$ cat src/rtl/mem_acc_cont_pkg.sv
// Shared definitions for the PE memory controller: default bus widths and the
// SRAM ownership state encoding of the DMA port.
package mem_acc_cont;

    localparam int MEMC_ADDR_W = 24;
    localparam int MEMC_DATA_W = 32;

    typedef enum logic [1:0] {
        DMA_OWN  = 2'd0,
        DRAIN    = 2'd1,
        LDST_OWN = 2'd2
    } memc_dma_port_state_t;

endpackage

$ cat src/rtl/memc_rd_return_fifo.sv
// Return FIFO for DMA read data. The head is visible combinationally so data
// leaves in the same cycle it is popped. Pointers wrap naturally (depth is a
// power of two); count carries one extra bit to tell full from empty.
module memc_rd_return_fifo
    import mem_acc_cont::*;
#(
    parameter int DATA_W = MEMC_DATA_W,
    parameter int DEPTH  = 4
) (
    input  logic                       clk,
    input  logic                       rst_n,
    input  logic                       push,
    input  logic [DATA_W-1:0]          push_data,
    input  logic                       pop,
    output logic [DATA_W-1:0]          head,
    output logic [$clog2(DEPTH):0]     count,
    output logic                       full,
    output logic                       empty
);

    localparam int PTR_W = $clog2(DEPTH);
    localparam int CNT_W = PTR_W + 1;

    logic [DATA_W-1:0] mem_reg [DEPTH];
    logic [PTR_W-1:0]  wr_ptr_reg, rd_ptr_reg;
    logic [CNT_W-1:0]  count_reg;
    logic              do_push, do_pop;

    assign full    = (count_reg == CNT_W'(DEPTH));
    assign empty   = (count_reg == '0);
    assign do_push = push && !full;
    assign do_pop  = pop && !empty;
    assign head    = mem_reg[rd_ptr_reg];
    assign count   = count_reg;

    // Storage: no reset needed, validity is tracked by the pointers.
    always_ff @(posedge clk) begin
        if (do_push) begin
            mem_reg[wr_ptr_reg] <= push_data;
        end
        if (rst_n) begin
            assert (!(push && full));
        end
    end

    // Pointer and occupancy bookkeeping.
    always_ff @(posedge clk or negedge rst_n) begin
        if (!rst_n) begin
            wr_ptr_reg <= '0;
            rd_ptr_reg <= '0;
            count_reg  <= '0;
        end else begin
            if (do_push) wr_ptr_reg <= wr_ptr_reg + PTR_W'(1);
            if (do_pop)  rd_ptr_reg <= rd_ptr_reg + PTR_W'(1);
            case ({do_push, do_pop})
                2'b10:   count_reg <= count_reg + CNT_W'(1);
                2'b01:   count_reg <= count_reg - CNT_W'(1);
                default: count_reg <= count_reg;
            endcase
        end
    end

endmodule

$ cat src/rtl/memc_dma_port.sv
// Per-lane DMA responder in the PE memory controller. Issues DMA writes/reads
// to the lane SRAM, returns read data in order through a credit-limited FIFO,
// and hands the SRAM to the load/store path via request/grant/release.
module memc_dma_port
    import mem_acc_cont::*;
#(
    parameter int ADDR_W        = MEMC_ADDR_W,
    parameter int DATA_W        = MEMC_DATA_W,
    parameter int SRAM_LAT      = 2,
    parameter int RD_FIFO_DEPTH = 4
) (
    input  logic              clk,
    input  logic              reset_poweron,
    input  logic              dma__memc__write_valid,
    input  logic [ADDR_W-1:0] dma__memc__write_address,
    input  logic [DATA_W-1:0] dma__memc__write_data,
    output logic              memc__dma__write_ready,
    input  logic              dma__memc__read_valid,
    input  logic [ADDR_W-1:0] dma__memc__read_address,
    input  logic              dma__memc__read_pause,
    output logic              memc__dma__read_ready,
    output logic [DATA_W-1:0] memc__dma__read_data,
    output logic              memc__dma__read_data_valid,
    input  logic              ldst__memc__request,
    input  logic              ldst__memc__released,
    output logic              memc__ldst__granted,
    input  logic              ldst__memc__write_valid,
    input  logic              ldst__memc__read_valid,
    input  logic [ADDR_W-1:0] ldst__memc__address,
    input  logic [DATA_W-1:0] ldst__memc__write_data,
    output logic [DATA_W-1:0] memc__ldst__read_data,
    output logic              memc__ldst__read_data_valid,
    output logic              memc__sram__enable,
    output logic              memc__sram__write,
    output logic [ADDR_W-1:0] memc__sram__address,
    output logic [DATA_W-1:0] memc__sram__write_data,
    input  logic [DATA_W-1:0] sram__memc__read_data
);

    localparam int CNT_W = $clog2(RD_FIFO_DEPTH) + 1;
    localparam logic [CNT_W:0] DEPTH_C = (CNT_W + 1)'(RD_FIFO_DEPTH);

    memc_dma_port_state_t state_reg, state_next;

    logic [SRAM_LAT-1:0] dma_pipe_reg, dma_pipe_next;
    logic [SRAM_LAT-1:0] ldst_pipe_reg, ldst_pipe_next;
    logic [CNT_W:0]      inflight;
    logic [CNT_W-1:0]    fifo_count;
    logic [DATA_W-1:0]   fifo_head;
    logic                fifo_full, fifo_empty, fifo_push, fifo_pop;
    logic                dma_own, ldst_own, credit_ok;
    logic                dma_wr_acc, dma_rd_acc, ldst_wr, ldst_rd;

    // Outputs are qualified with the reset so nothing toggles while it is held.
    assign dma_own  = reset_poweron && (state_reg == DMA_OWN);
    assign ldst_own = reset_poweron && (state_reg == LDST_OWN);

    // A read may only launch if its data is guaranteed a FIFO slot on return.
    assign credit_ok = ((inflight + {1'b0, fifo_count}) < DEPTH_C) && !fifo_full;

    assign memc__dma__write_ready = dma_own && !ldst__memc__request;
    assign memc__dma__read_ready  = dma_own && !ldst__memc__request
                                    && !dma__memc__write_valid && credit_ok;
    assign dma_wr_acc = dma__memc__write_valid && memc__dma__write_ready;
    assign dma_rd_acc = dma__memc__read_valid && memc__dma__read_ready;
    assign ldst_wr    = ldst_own && ldst__memc__write_valid;
    assign ldst_rd    = ldst_own && ldst__memc__read_valid && !ldst__memc__write_valid;

    assign memc__ldst__granted = ldst_own;

    // Single SRAM port: at most one of the four access sources is live per cycle.
    always_comb begin
        memc__sram__enable     = 1'b0;
        memc__sram__write      = 1'b0;
        memc__sram__address    = '0;
        memc__sram__write_data = '0;
        if (dma_wr_acc) begin
            memc__sram__enable     = 1'b1;
            memc__sram__write      = 1'b1;
            memc__sram__address    = dma__memc__write_address;
            memc__sram__write_data = dma__memc__write_data;
        end else if (dma_rd_acc) begin
            memc__sram__enable  = 1'b1;
            memc__sram__address = dma__memc__read_address;
        end else if (ldst_wr) begin
            memc__sram__enable     = 1'b1;
            memc__sram__write      = 1'b1;
            memc__sram__address    = ldst__memc__address;
            memc__sram__write_data = ldst__memc__write_data;
        end else if (ldst_rd) begin
            memc__sram__enable  = 1'b1;
            memc__sram__address = ldst__memc__address;
        end
    end

    // Latency pipes: stage 0 takes the launch, each later stage the one before.
    genvar gi;
    generate
        for (gi = 0; gi < SRAM_LAT; gi++) begin : g_pipe
            if (gi == 0) begin : g_in
                assign dma_pipe_next[gi]  = dma_rd_acc;
                assign ldst_pipe_next[gi] = ldst_rd;
            end else begin : g_shift
                assign dma_pipe_next[gi]  = dma_pipe_reg[gi-1];
                assign ldst_pipe_next[gi] = ldst_pipe_reg[gi-1];
            end
        end
    endgenerate

    // Number of DMA reads launched whose data has not yet reached the FIFO.
    always_comb begin
        inflight = '0;
        for (int i = 0; i < SRAM_LAT; i++) begin
            inflight = inflight + (CNT_W + 1)'(dma_pipe_reg[i]);
        end
    end

    // Ownership FSM: DMA hands over only once its reads have all landed.
    always_comb begin
        state_next = state_reg;
        case (state_reg)
            DMA_OWN:  if (ldst__memc__request)  state_next = DRAIN;
            DRAIN:    if (inflight == '0)       state_next = LDST_OWN;
            LDST_OWN: if (ldst__memc__released) state_next = DMA_OWN;
            default:  state_next = DMA_OWN;
        endcase
    end

    // State and latency-pipe registers.
    always_ff @(posedge clk or negedge reset_poweron) begin
        if (!reset_poweron) begin
            state_reg     <= DMA_OWN;
            dma_pipe_reg  <= '0;
            ldst_pipe_reg <= '0;
        end else begin
            state_reg     <= state_next;
            dma_pipe_reg  <= dma_pipe_next;
            ldst_pipe_reg <= ldst_pipe_next;
        end
    end

    assign fifo_push = dma_pipe_reg[SRAM_LAT-1];
    assign fifo_pop  = memc__dma__read_data_valid;

    memc_rd_return_fifo #(
        .DATA_W (DATA_W),
        .DEPTH  (RD_FIFO_DEPTH)
    ) u_rd_fifo (
        .clk       (clk),
        .rst_n     (reset_poweron),
        .push      (fifo_push),
        .push_data (sram__memc__read_data),
        .pop       (fifo_pop),
        .head      (fifo_head),
        .count     (fifo_count),
        .full      (fifo_full),
        .empty     (fifo_empty)
    );

    assign memc__dma__read_data_valid = !fifo_empty && !dma__memc__read_pause;
    assign memc__dma__read_data       = fifo_empty ? '0 : fifo_head;

    // Load/store reads bypass the FIFO and return straight from the SRAM.
    assign memc__ldst__read_data_valid = ldst_pipe_reg[SRAM_LAT-1];
    assign memc__ldst__read_data       = ldst_pipe_reg[SRAM_LAT-1] ? sram__memc__read_data : '0;

endmodule

$ cat config.mk
export PLATFORM = asap7
export DESIGN_NAME = memc_dma_port
export DESIGN_NICKNAME = d
export VERILOG_FILES = /design/src/rtl/mem_acc_cont_pkg.sv /design/src/rtl/memc_rd_return_fifo.sv /design/src/rtl/memc_dma_port.sv
export SDC_FILE = /design/constraint.sdc
export NUM_CORES = 1
export LEC_CHECK = 0
export BUFFER_PORTS_ARGS = -buffer_cell BUFx3_ASAP7_75t_R
export CAP_MARGIN = 10
export CORE_ASPECT_RATIO = 0.75
export CORE_MARGIN = 1
export CORE_UTILIZATION = 48
export CORNER = TC
export CTS_BUF_LIST = BUFx4_ASAP7_75t_R BUFx8_ASAP7_75t_R BUFx16f_ASAP7_75t_R
export CTS_CLUSTER_SIZE = 28
export DETAILED_ROUTE_END_ITERATION = 8
export GPL_TIMING_DRIVEN = 0
export PLACE_DENSITY_LB_ADDON = 0.2
export SYNTH_ARGS = -nofsm -noshare
export SYNTH_HDL_FRONTEND = slang
export SYNTH_SLANG_ARGS = --single-unit
$ cat constraint.sdc
# times in ps, capacitances in fF
create_clock -name clk -period 630 [get_ports clk]
set_input_delay 63 -clock clk [delete_from_list [all_inputs] [get_ports clk]]
set_output_delay 63 -clock clk [all_outputs]
set_load 5 [all_outputs]
==> results of run 1 <==
[per-layer routing]
metal	GRT usage	wire length [um]	up-vias
M7	0	0	-
M6	0	0	0
M5	0.0587	226	0
M4	0.0712	544	240
M3	0.236	1440	927
M2	0.314	1230	5497
M1	-	-	4094
[per-stage QoR]
step / utilization / instance area [um^2] / hold slack (ps) / worst slack, ps
6_report: 0.680 / 156 / 3.18 / 173
5_1_grt: 0.680 / 156 / 0.430 / 160
3_3_place_gp: 0.625 / 143 / 47.4 / 263
4_1_cts: 0.678 / 155 / 0.0219 / 174
2_1_floorplan: - / 114 / 41.8 / 315
3_5_place_dp: 0.625 / 143 / 47.8 / 262
[final cells by class]
| type | count | area [um^2] | area share |
|---|---|---|---|
| tie cells | 13 | 0.569 | 0.00366 |
| well taps | 96 | 2.80 | 0.0180 |
| clock inverters | 8 | 0.671 | 0.00431 |
| flip-flops and latches | 141 | 42.3 | 0.272 |
| multi-input cells | 604 | 59.2 | 0.380 |
| clock buffers | 23 | 6.28 | 0.0404 |
| inverters | 112 | 4.91 | 0.0316 |
| repair buffers | 381 | 32.2 | 0.207 |
| plain buffers | 85 | 6.71 | 0.0431 |
[placed cells by master, fill, tap and decap left out]
cell and count:
AND5x1 24, OR3x1 8, AND3x1 70, INVx3 1
INVx5 3, OR2x2 3, AND2x2 34, OA222x2 1
OA21x2 36, INVx6 1, AND4x2 2, BUFx16f 18
XOR2x2 1, TIEHIx1 13, AO21x1 154, NAND2x1 68
XNOR2x2 3, NAND2x2 1, INVx2 4, DFFASRHQNx1 13
BUFx4 5, OR5x2 1, BUFx6f 3, AND4x1 2
AO211x2 1, BUFx3 317, BUFx2 144, OA22x2 24
AO32x1 32, DFFHQNx1 128, INVx1 111, NOR2x1 68
OA211x2 70, OAI21x1 1, BUFx4f 2
[worst max-delay path, delay by kind of cell (launching register included)]
kind	cells	cell delay [ps]
AOI/OAI and AO/OA	2	62
DFF	1	82
and+or+nand+nor	2	91
buffers and inverters	2	51
[cells by family after synthesis]
kind of cell / count (synthesis) / synth area share
xor gates and xnor gates: 4 / 0.00567
and+or+nand+nor: 281 / 0.225
other: 1 / 0.000387
DFF: 141 / 0.374
buffers and inverters: 197 / 0.103
AOI/OAI and AO/OA: 319 / 0.292
[where the power goes]
group / switching (uW) / internal, uW
combinational: 371 / 346
clock: 123 / 218
sequential: 56.6 / 415
[final timing paths]
check | from | to | slack (ps) | cells past startpoint
hold / removal | dma__memc__read_pause | u_rd_fifo.count[2] | 3 | 3
setup reg to reg | u_rd_fifo.count[1] | u_rd_fifo.mem_reg[2][3] | 344 | 5
setup / recovery | dma_pipe_reg[1] | memc__sram__address[17] | 173 | 6
hold reg to reg | ldst_pipe_reg[0] | ldst_pipe_reg[1] | 48 | 1
max in group asynchronous | reset_poweron | ldst_pipe_reg[1] | 588 | 4
min in group asynchronous | reset_poweron | u_rd_fifo.count[1] | 10 | 4
[what timing repair did]
action                                  4_1_cts  5_1_grt
hold endpoints to repair                    144        6
endpoints found under the setup margin        0        0
setup buffers                                 0        0
hold buffers                                 73        5
==> metrics.cfg, run 1 <==
[sta]
tns_ps=0
period_share=0.726
maxSlewHeadroom=0.668
clock_skew_ps=6.41
setup_viol=0
finalHoldViolations=0
slew_viol_final=0
min_period_ps=457
fmax_mhz=2190
rsz0062_at_grt=false
worstMarginPinSlew_ps=106

[run_status]
status=completed

[worst_setup_path]
max_stage_delay_ps=82
cp.required_ps=567
endpoint_kind=output pin
worst_ep_arrival_time_ps=394
slowest_stage=DFFASRHQNx1
path_cells=AO211x2 -> AND4x2 -> BUFx6f -> AND5x1 -> OA22x2 -> BUFx3
startpoint_type=flop
critPathKind=flop to output pin
path_max_fanout=10

[finish]
layout-drive-gt1-share=0.494
synthToLayoutAreaGrowth_pct=37.6
final_cells=1463
fillers=1253
antenna_cells=0
final_nets=1532
largest_reg_flops=128

[global_route]
grt_remaining_overflow=0
grt_pass1_wl_um=5170
grt_max_degree=17
grt_usage=0.137
grt_pass1_vias=9884

[placement]
place_congestion=0.620
io_buffers=303
place_inst=1354
place_hpwl_um=2500

[clock_tree]
cts_root_buf=BUFx4
cts_sinks=141
cts_resized=0
cts_made_buffers=17
worstSkewPairLatency_ps=107
cts_max_path_buffers=2
path_clk_slew_ps=15
cts_tree=built
cts_max_level=4

[pwr]
power_density_mw_per_mm2=9830
p_total_uw=1530
vdd_drop_max_mv=4.11
p_leak_uw=0.163

[routing]
first_iter_violations=273
first_pass_iters=4
drc=0
vias=10800
wl_per_cell_um=2.35
wirelength_um=3440
final_antenna_net_count=0
vias_per_cell=7.35

[min_path]
hold_path.class=input port to flop

[yosys]
synth-seq-cells=141
yosys.area.top_type=DFFHQNx1
ys_seq_area_frac=0.374
ys_types=30
ys_top_cells_by_count=AO21x1, DFFHQNx1, INVx1
synth.top_cell.area_share=0.330
syn_avg_cell_area_um2=0.120
synth_area_leaders=DFFHQNx1, AO21x1, OA211x2, AND3x1, NAND2x1
yosysWarnings=1
async_flop_share=0.0922
postSynthCellCount=943
synthFlopType=DFFHQNx1
synth_area_um2=113
synth_most_common_cell=AO21x1

[die]
row_count=48
core_area_um2=229
ios=304
die-area_um2=302
die_w_um=19.7
fp.dieH_um=15.3
initial_utilization=0.494

[flow_run]
cap_violations=0

(Power assumes the default switching activity.)
==> inputs of run 2 (changes only) <==
--- a/config.mk
+++ b/config.mk
@@ -9,7 +9,7 @@
 export CAP_MARGIN = 10
 export CORE_ASPECT_RATIO = 0.75
 export CORE_MARGIN = 1
-export CORE_UTILIZATION = 48
+export CORE_UTILIZATION = 47
 export CORNER = TC
 export CTS_BUF_LIST = BUFx4_ASAP7_75t_R BUFx8_ASAP7_75t_R BUFx16f_ASAP7_75t_R
 export CTS_CLUSTER_SIZE = 28
==> constraint.sdc (replaced) <==
# times in ps, capacitances in fF
create_clock -name clk -period 390 [get_ports clk]
set_input_delay 39 -clock clk [delete_from_list [all_inputs] [get_ports clk]]
set_output_delay 39 -clock clk [all_outputs]
set_load 5 [all_outputs]
==> run 2 against run 1 <==
Compared with the run above: the run now ends with negative setup slack unresolved; clock-buffer cell count down 3; wire length up 2.1%; combinational power up 77%.
==> metrics.cfg, run 2 (synthesized netlist as in run 1, its figures left out) <==
[run_status]
status=complete, but fails checks
violations=negative setup slack

[worst_setup_path]
worst_ep_arrival_time_ps=359  ; -36 ps
critPathKind=flop to output pin
worstSetupStartpoint=dma_pipe_reg[1]
cp.required_ps=351  ; -216 ps
startpoint_type=flop
worstReg2RegStart=dma_pipe_reg[1]
path_max_fanout=10  ; unchanged
endpoint_kind=output pin

[finish]
mostFrequentLayoutCells=BUFx3, BUFx2, AO21x1, DFFHQNx1, INVx1
final_nets=1616  ; +5.5%
final_cells=1547  ; +5.7%
layout-drive-gt1-share=0.527  ; +0.0335
final_common_cell=BUFx3
synthToLayoutAreaGrowth_pct=45.6
antenna_cells=0  ; unchanged
largest_reg_flops=128  ; unchanged

[routing]
drc=0  ; unchanged
wirelength_um=3510  ; +2.1%
m3_length_um=1490  ; +3.6%
vias_per_cell=7.16  ; -2.7%
first_iter_violations=254  ; -7.0%
wirelength_m2_um=1280  ; +4.3%
wl_per_cell_um=2.27  ; -3.4%
wl_m4_um=494  ; -9.2%
final_antenna_net_count=0  ; unchanged
first_pass_iters=5  ; +1
vias=11100  ; +2.9%

[pwr]
p_leak_uw=0.178  ; +9.1%
p_total_uw=2570  ; +68%
power_density_mw_per_mm2=15600  ; +59%
vdd_drop_max_mv=7.53  ; +83%

[clock_tree]
cts_made_buffers=17  ; unchanged
cts_max_path_buffers=2  ; unchanged
cts_sinks=141  ; unchanged
path_clk_slew_ps=14  ; about the same
cts_max_level=4  ; unchanged
cts_tree=built
cts_root_buf=BUFx4
worstSkewPairLatency_ps=107  ; about the same

[placement]
place_hpwl_um=2500  ; about the same
io_buffers=303  ; unchanged
place_congestion=0.615  ; -0.89%
place_ws_ps=69.8  ; -192 ps
place_inst=1356  ; +0.15%

[sta]
finalHoldViolations=0  ; unchanged
maxSlewHeadroom=0.667  ; -0.00156
fmax_mhz=2520
setup_viol=51  ; +51
tns_ps=-229  ; -229 ps
rsz0062_at_grt=true
slew_viol_final=0  ; unchanged
clock_skew_ps=7.43  ; +1.02 ps
layout_setup_ws_ps=-7.54  ; -180 ps
period_share=1.02
worstMarginPinSlew_ps=107  ; +0.499 ps
min_period_ps=398

[global_route]
grt_pass1_vias=10300  ; +4.0%
grt_usage=0.136  ; -0.00154
grt_pass1_wl_um=5270  ; +2.0%
grt_max_degree=17  ; unchanged
grt_remaining_overflow=0  ; unchanged

[die]
initial_utilization=0.478  ; -0.0159
die_w_um=19.9  ; +0.95%
core_area_um2=236  ; +3.3%
die-area_um2=307  ; +1.9%
ios=304  ; unchanged
row_count=49  ; +2.1%
fp.dieH_um=15.4  ; +0.92%

[min_path]
hold_path.class=input port to asynchronous set/reset pin

[flow_run]
cap_violations=0  ; unchanged

## run 2: cell count changes in the layout (fill, tap and decap cells not counted), sizes merged
cell / previous run / this run
INV: 120 / 121
BUF: 489 / 570
## run 2: cell type report
class	instances	area, um^2
Clock buffer	20	6.20
Clock inverter	9	0.656
Buffer	85	7.67
Fill cell	1292	71.8
Tap cell	98	2.86
Multi-Input combinational cell	604	59.6
Sequential cell	141	42.3
Tie cell	13	0.569
Timing Repair Buffer	465	39.9
Inverter	112	4.93
## run 2: report_power, final
group	switching, uW	internal (uW)
sequential	88.2	671
combinational	626	642
clock	196	351
## run 2: timing repair
item	in CTS	in global routing
setup buffers	8	1
endpoints found under the hold margin	150	1
gates resized for setup	73	26
hold buffers	150	1
endpoints found under the setup margin	77	86
pin swaps	2	3
gates cloned	0	2
## run 2: critical path, cell delays in order (launching register included)
cell and delay, ps:
DFFASRHQNx1 63, AO211x2 31, AND4x2 46, BUFx6f 25, AND5x1 41, OA22x2 25
BUFx6f 19
## run 2: routing by layer
layer	share of wire	track usage	vias to the layer above
M7	0	0	-
M6	0.0046	0.00650	6
M5	0.065	0.0568	6
M4	0.14	0.0585	241
M3	0.42	0.235	921
M2	0.37	0.317	5635
M1	-	-	4260
## run 2: stage by stage
step | utilization | hold WS (ps) | area, um^2
detailed placement | 0.605 | 41.3 | 143
CTS | 0.691 | 0.551 | 163
finish | 0.696 | 0.761 | 165
floorplan | - | 17.8 | 114
global route | 0.696 | 1.79 | 165
global placement | 0.605 | 41.1 | 143
## run 2: worst paths after layout
path / endpoint / slack (ps) / cells after the start
min in group clk: u_rd_fifo.mem_reg[0][2] / 7 / 4
max in group asynchronous: ldst_pipe_reg[1] / 355 / 5
setup / recovery: memc__sram__address[4] / -8 / 6
setup reg to reg: u_rd_fifo.mem_reg[3][4] / 86 / 9
hold / removal: u_rd_fifo.count[1] / 0.8 / 5
hold reg to reg: ldst_pipe_reg[1] / 48 / 1
==> inputs of run 3 (changes only) <==
--- a/config.mk
+++ b/config.mk
@@ -5,11 +5,12 @@
 export SDC_FILE = /design/constraint.sdc
 export NUM_CORES = 1
 export LEC_CHECK = 0
+export ABC_AREA = 1
 export BUFFER_PORTS_ARGS = -buffer_cell BUFx3_ASAP7_75t_R
 export CAP_MARGIN = 10
 export CORE_ASPECT_RATIO = 0.75
 export CORE_MARGIN = 1
-export CORE_UTILIZATION = 47
+export CORE_UTILIZATION = 48
 export CORNER = TC
 export CTS_BUF_LIST = BUFx4_ASAP7_75t_R BUFx8_ASAP7_75t_R BUFx16f_ASAP7_75t_R
 export CTS_CLUSTER_SIZE = 28
==> run 3 against run 2 <==
Compared with the run above: the run still ends with negative setup slack unresolved; power down 2.3%; clock-buffer cell count down 2; first-iteration DRC count down 41%; via count down 1.8%; non-clock buffer count up 4; final cell count up 1.6%; synthesized cell count up 0.85%; hold slack better by 1.8 ps; register-to-register slack worse by 45 ps; combinational power about the same; largest power group unchanged.
==> metrics.cfg, run 3 <==
[worst_setup_path]
slowest_stage=DFFASRHQNx1
endpoint_kind=output pin
startpoint_type=flop
path_max_fanout=5  ; -5
max_stage_delay_ps=64  ; about the same
cp.required_ps=351  ; about the same
path_cells=NAND2x1 -> NOR3x2 -> NAND3x2 -> BUFx6f -> NOR3x1 -> OAI21x1 -> BUFx3
worst_ep_arrival_time_ps=361  ; +3 ps
critPathKind=flop to output pin

[placement]
place_ws_ps=50.0  ; -19.8 ps
place_hpwl_um=2440  ; -2.5%
place_inst=1364  ; +0.59%
place_congestion=0.578  ; -6.1%
io_buffers=301  ; -0.66%

[global_route]
grt_usage=0.128  ; -0.00740
grt_max_degree=17  ; unchanged
grt_remaining_overflow=0  ; unchanged
grt_pass1_vias=10300  ; +0.22%
grt_pass1_wl_um=5220  ; -0.97%

[finish]
layout-drive-gt1-share=0.490  ; -0.0371
mostFrequentLayoutCells=BUFx3, BUFx2, AO21x1, DFFHQNx1, NOR2x1
final_common_cell=BUFx3
synthToLayoutAreaGrowth_pct=43.0
final_cells=1571  ; +1.6%
antenna_cells=0  ; unchanged
final_nets=1635  ; +1.2%
largest_reg_flops=128  ; unchanged

[routing]
vias_per_cell=6.92  ; -3.3%
first_iter_violations=149  ; -41%
vias=10900  ; -1.8%
wirelength_m2_um=1280  ; about the same
wl_per_cell_um=2.20  ; -3.3%
first_pass_iters=4  ; -1
drc=0  ; unchanged
wirelength_um=3450  ; -1.8%
m3_length_um=1480  ; -0.94%
final_antenna_net_count=0  ; unchanged
wl_m4_um=487  ; -1.4%

[yosys]
syn_avg_cell_area_um2=0.128  ; +6.4%
synth_most_common_cell=AO21x1
ys_seq_area_frac=0.348  ; -0.0256
synth_area_leaders=DFFHQNx1, AO21x1, NOR2x1, NAND2x1, AOI21x1
yosysWarnings=1  ; unchanged
synth.top_cell.area_share=0.307  ; -0.0226
ys_top_cells_by_count=AO21x1, DFFHQNx1, NOR2x1
synth-seq-cells=141  ; unchanged
postSynthCellCount=951  ; +0.85%
async_flop_share=0.0922  ; unchanged
yosys.area.top_type=DFFHQNx1
ys_types=32  ; +6.7%
synth_area_um2=121  ; +7.3%
synthFlopType=DFFHQNx1

[sta]
clock_skew_ps=6.87  ; -0.565 ps
tns_ps=-285  ; -56.5 ps
finalHoldViolations=0  ; unchanged
period_share=1.03  ; +0.00699
setup_viol=50  ; -2.0%
slew_viol_final=0  ; unchanged
rsz0062_at_grt=true
maxSlewHeadroom=0.661  ; -0.00520
min_period_ps=400  ; +2.73 ps
worstMarginPinSlew_ps=108  ; +1.66 ps
fmax_mhz=2500  ; -0.68%
layout_setup_ws_ps=-10.3  ; -2.73 ps

[clock_tree]
worstSkewPairLatency_ps=107  ; about the same
cts_made_buffers=17  ; unchanged
cts_max_path_buffers=2  ; unchanged
cts_tree=built
cts_max_level=4  ; unchanged
path_clk_slew_ps=16  ; +2 ps
cts_root_buf=BUFx4
cts_sinks=141  ; unchanged

[run_status]
status=complete, but fails checks
violations=negative setup slack

[pwr]
p_leak_uw=0.181  ; +2.0%
vdd_drop_max_mv=5.31  ; -29%
power_density_mw_per_mm2=14500  ; -7.4%

[min_path]
hold_path.class=input port to flop

[die]
ios=304  ; unchanged
row_count=50  ; +2.0%
die-area_um2=321  ; +4.5%
fp.dieH_um=15.8  ; +2.2%
initial_utilization=0.491  ; +0.0130
die_w_um=20.4  ; +2.3%
core_area_um2=247  ; +4.5%

[flow_run]
cap_violations=0  ; unchanged

-- run 3: kinds of logic (layout without fill, tap and decap cells) --
family | Yosys count | in the layout | synth area share
xor+xnor | 7 | 7 | 0.00925
compound gates | 402 | 402 | 0.348
flops | 141 | 141 | 0.348
buf+inv | 160 | 667 | 0.0984
other cells | 1 | 13 | 0.000360
simple gates | 240 | 241 | 0.196
-- run 3: layout make-up --
cell class                      instances  area [um^2]
Inverter                               81         3.59
Tap cell                              100         2.92
Timing Repair Buffer                  475         39.6
Clock inverter                         14         2.41
Clock buffer                           18         5.41
Tie cell                               13        0.569
Buffer                                 79         8.91
Multi-Input combinational cell        650         68.0
Fill cell                            1327         73.5
Sequential cell                       141         42.3
-- run 3: worst max-delay path: cells and delay by family, from the launching register on --
kind            cells  cell delay, ps
buf+inv             2              56
compound gates      1              16
flops               1              64
simple gates        4             112
-- run 3: path summary, 6_finish.rpt --
kind                                 startpoint                  endpoint  slack [ps]  depth (start not counted)
setup / recovery                   state_reg[1]    memc__sram__address[5]         -10                          7
hold / removal             ldst__memc__released              state_reg[1]           3                          6
hold reg to reg                ldst_pipe_reg[0]          ldst_pipe_reg[1]          47                          1
min in group asynchronous         reset_poweron           dma_pipe_reg[1]           8                          5
max in group asynchronous         reset_poweron   u_rd_fifo.rd_ptr_reg[1]         348                          5
setup reg to reg             u_rd_fifo.count[1]  u_rd_fifo.mem_reg[1][17]          41                          9
-- run 3: power breakdown --
| part | internal [uW] | switching [uW] | total (uW) | leakage (uW) |
|---|---|---|---|---|
| sequential | 613 | 78.7 | 692 | 0.0306 |
| combinational | 612 | 658 | 1270 | 0.140 |
| clock | 324 | 228 | 552 | 0.0105 |
| total | 1550 | 965 | 2510 | 0.181 |
-- run 3: repair_timing --
| action | 4_1_cts | 5_1_grt |
|---|---|---|
| resized for setup | 19 | 27 |
| hold buffers | 147 | 0 |
| setup buffers | 9 | 14 |
| endpoints found under the setup margin | 89 | 86 |
| pin swaps | 8 | 6 |
| endpoints found under the hold margin | 149 | 0 |
| gates cloned | 1 | 4 |
-- run 3: through the flow --
| step | total power [uW] | util | instance area [um^2] | hold WS (ps) |
|---|---|---|---|---|
| finish | 2510 | 0.703 | 174 | 2.54 |
| CTS | 2480 | 0.693 | 171 | 2.41 |
| detailed placement | 1870 | 0.612 | 151 | 43.0 |
| floorplan | 1570 | - | 122 | 17.8 |
| global route | 2590 | 0.703 | 174 | 1.49 |
| global placement | 1870 | 0.612 | 151 | 43.0 |
-- run 3: layer usage --
layer  share of wire  vias to the layer above  track usage
M7                 0                        -            0
M6                 0                        0            0
M5             0.059                        0       0.0379
M4              0.14                      215       0.0681
M3              0.43                      783        0.231
M2              0.37                     5650        0.293
M1                 -                     4226            -
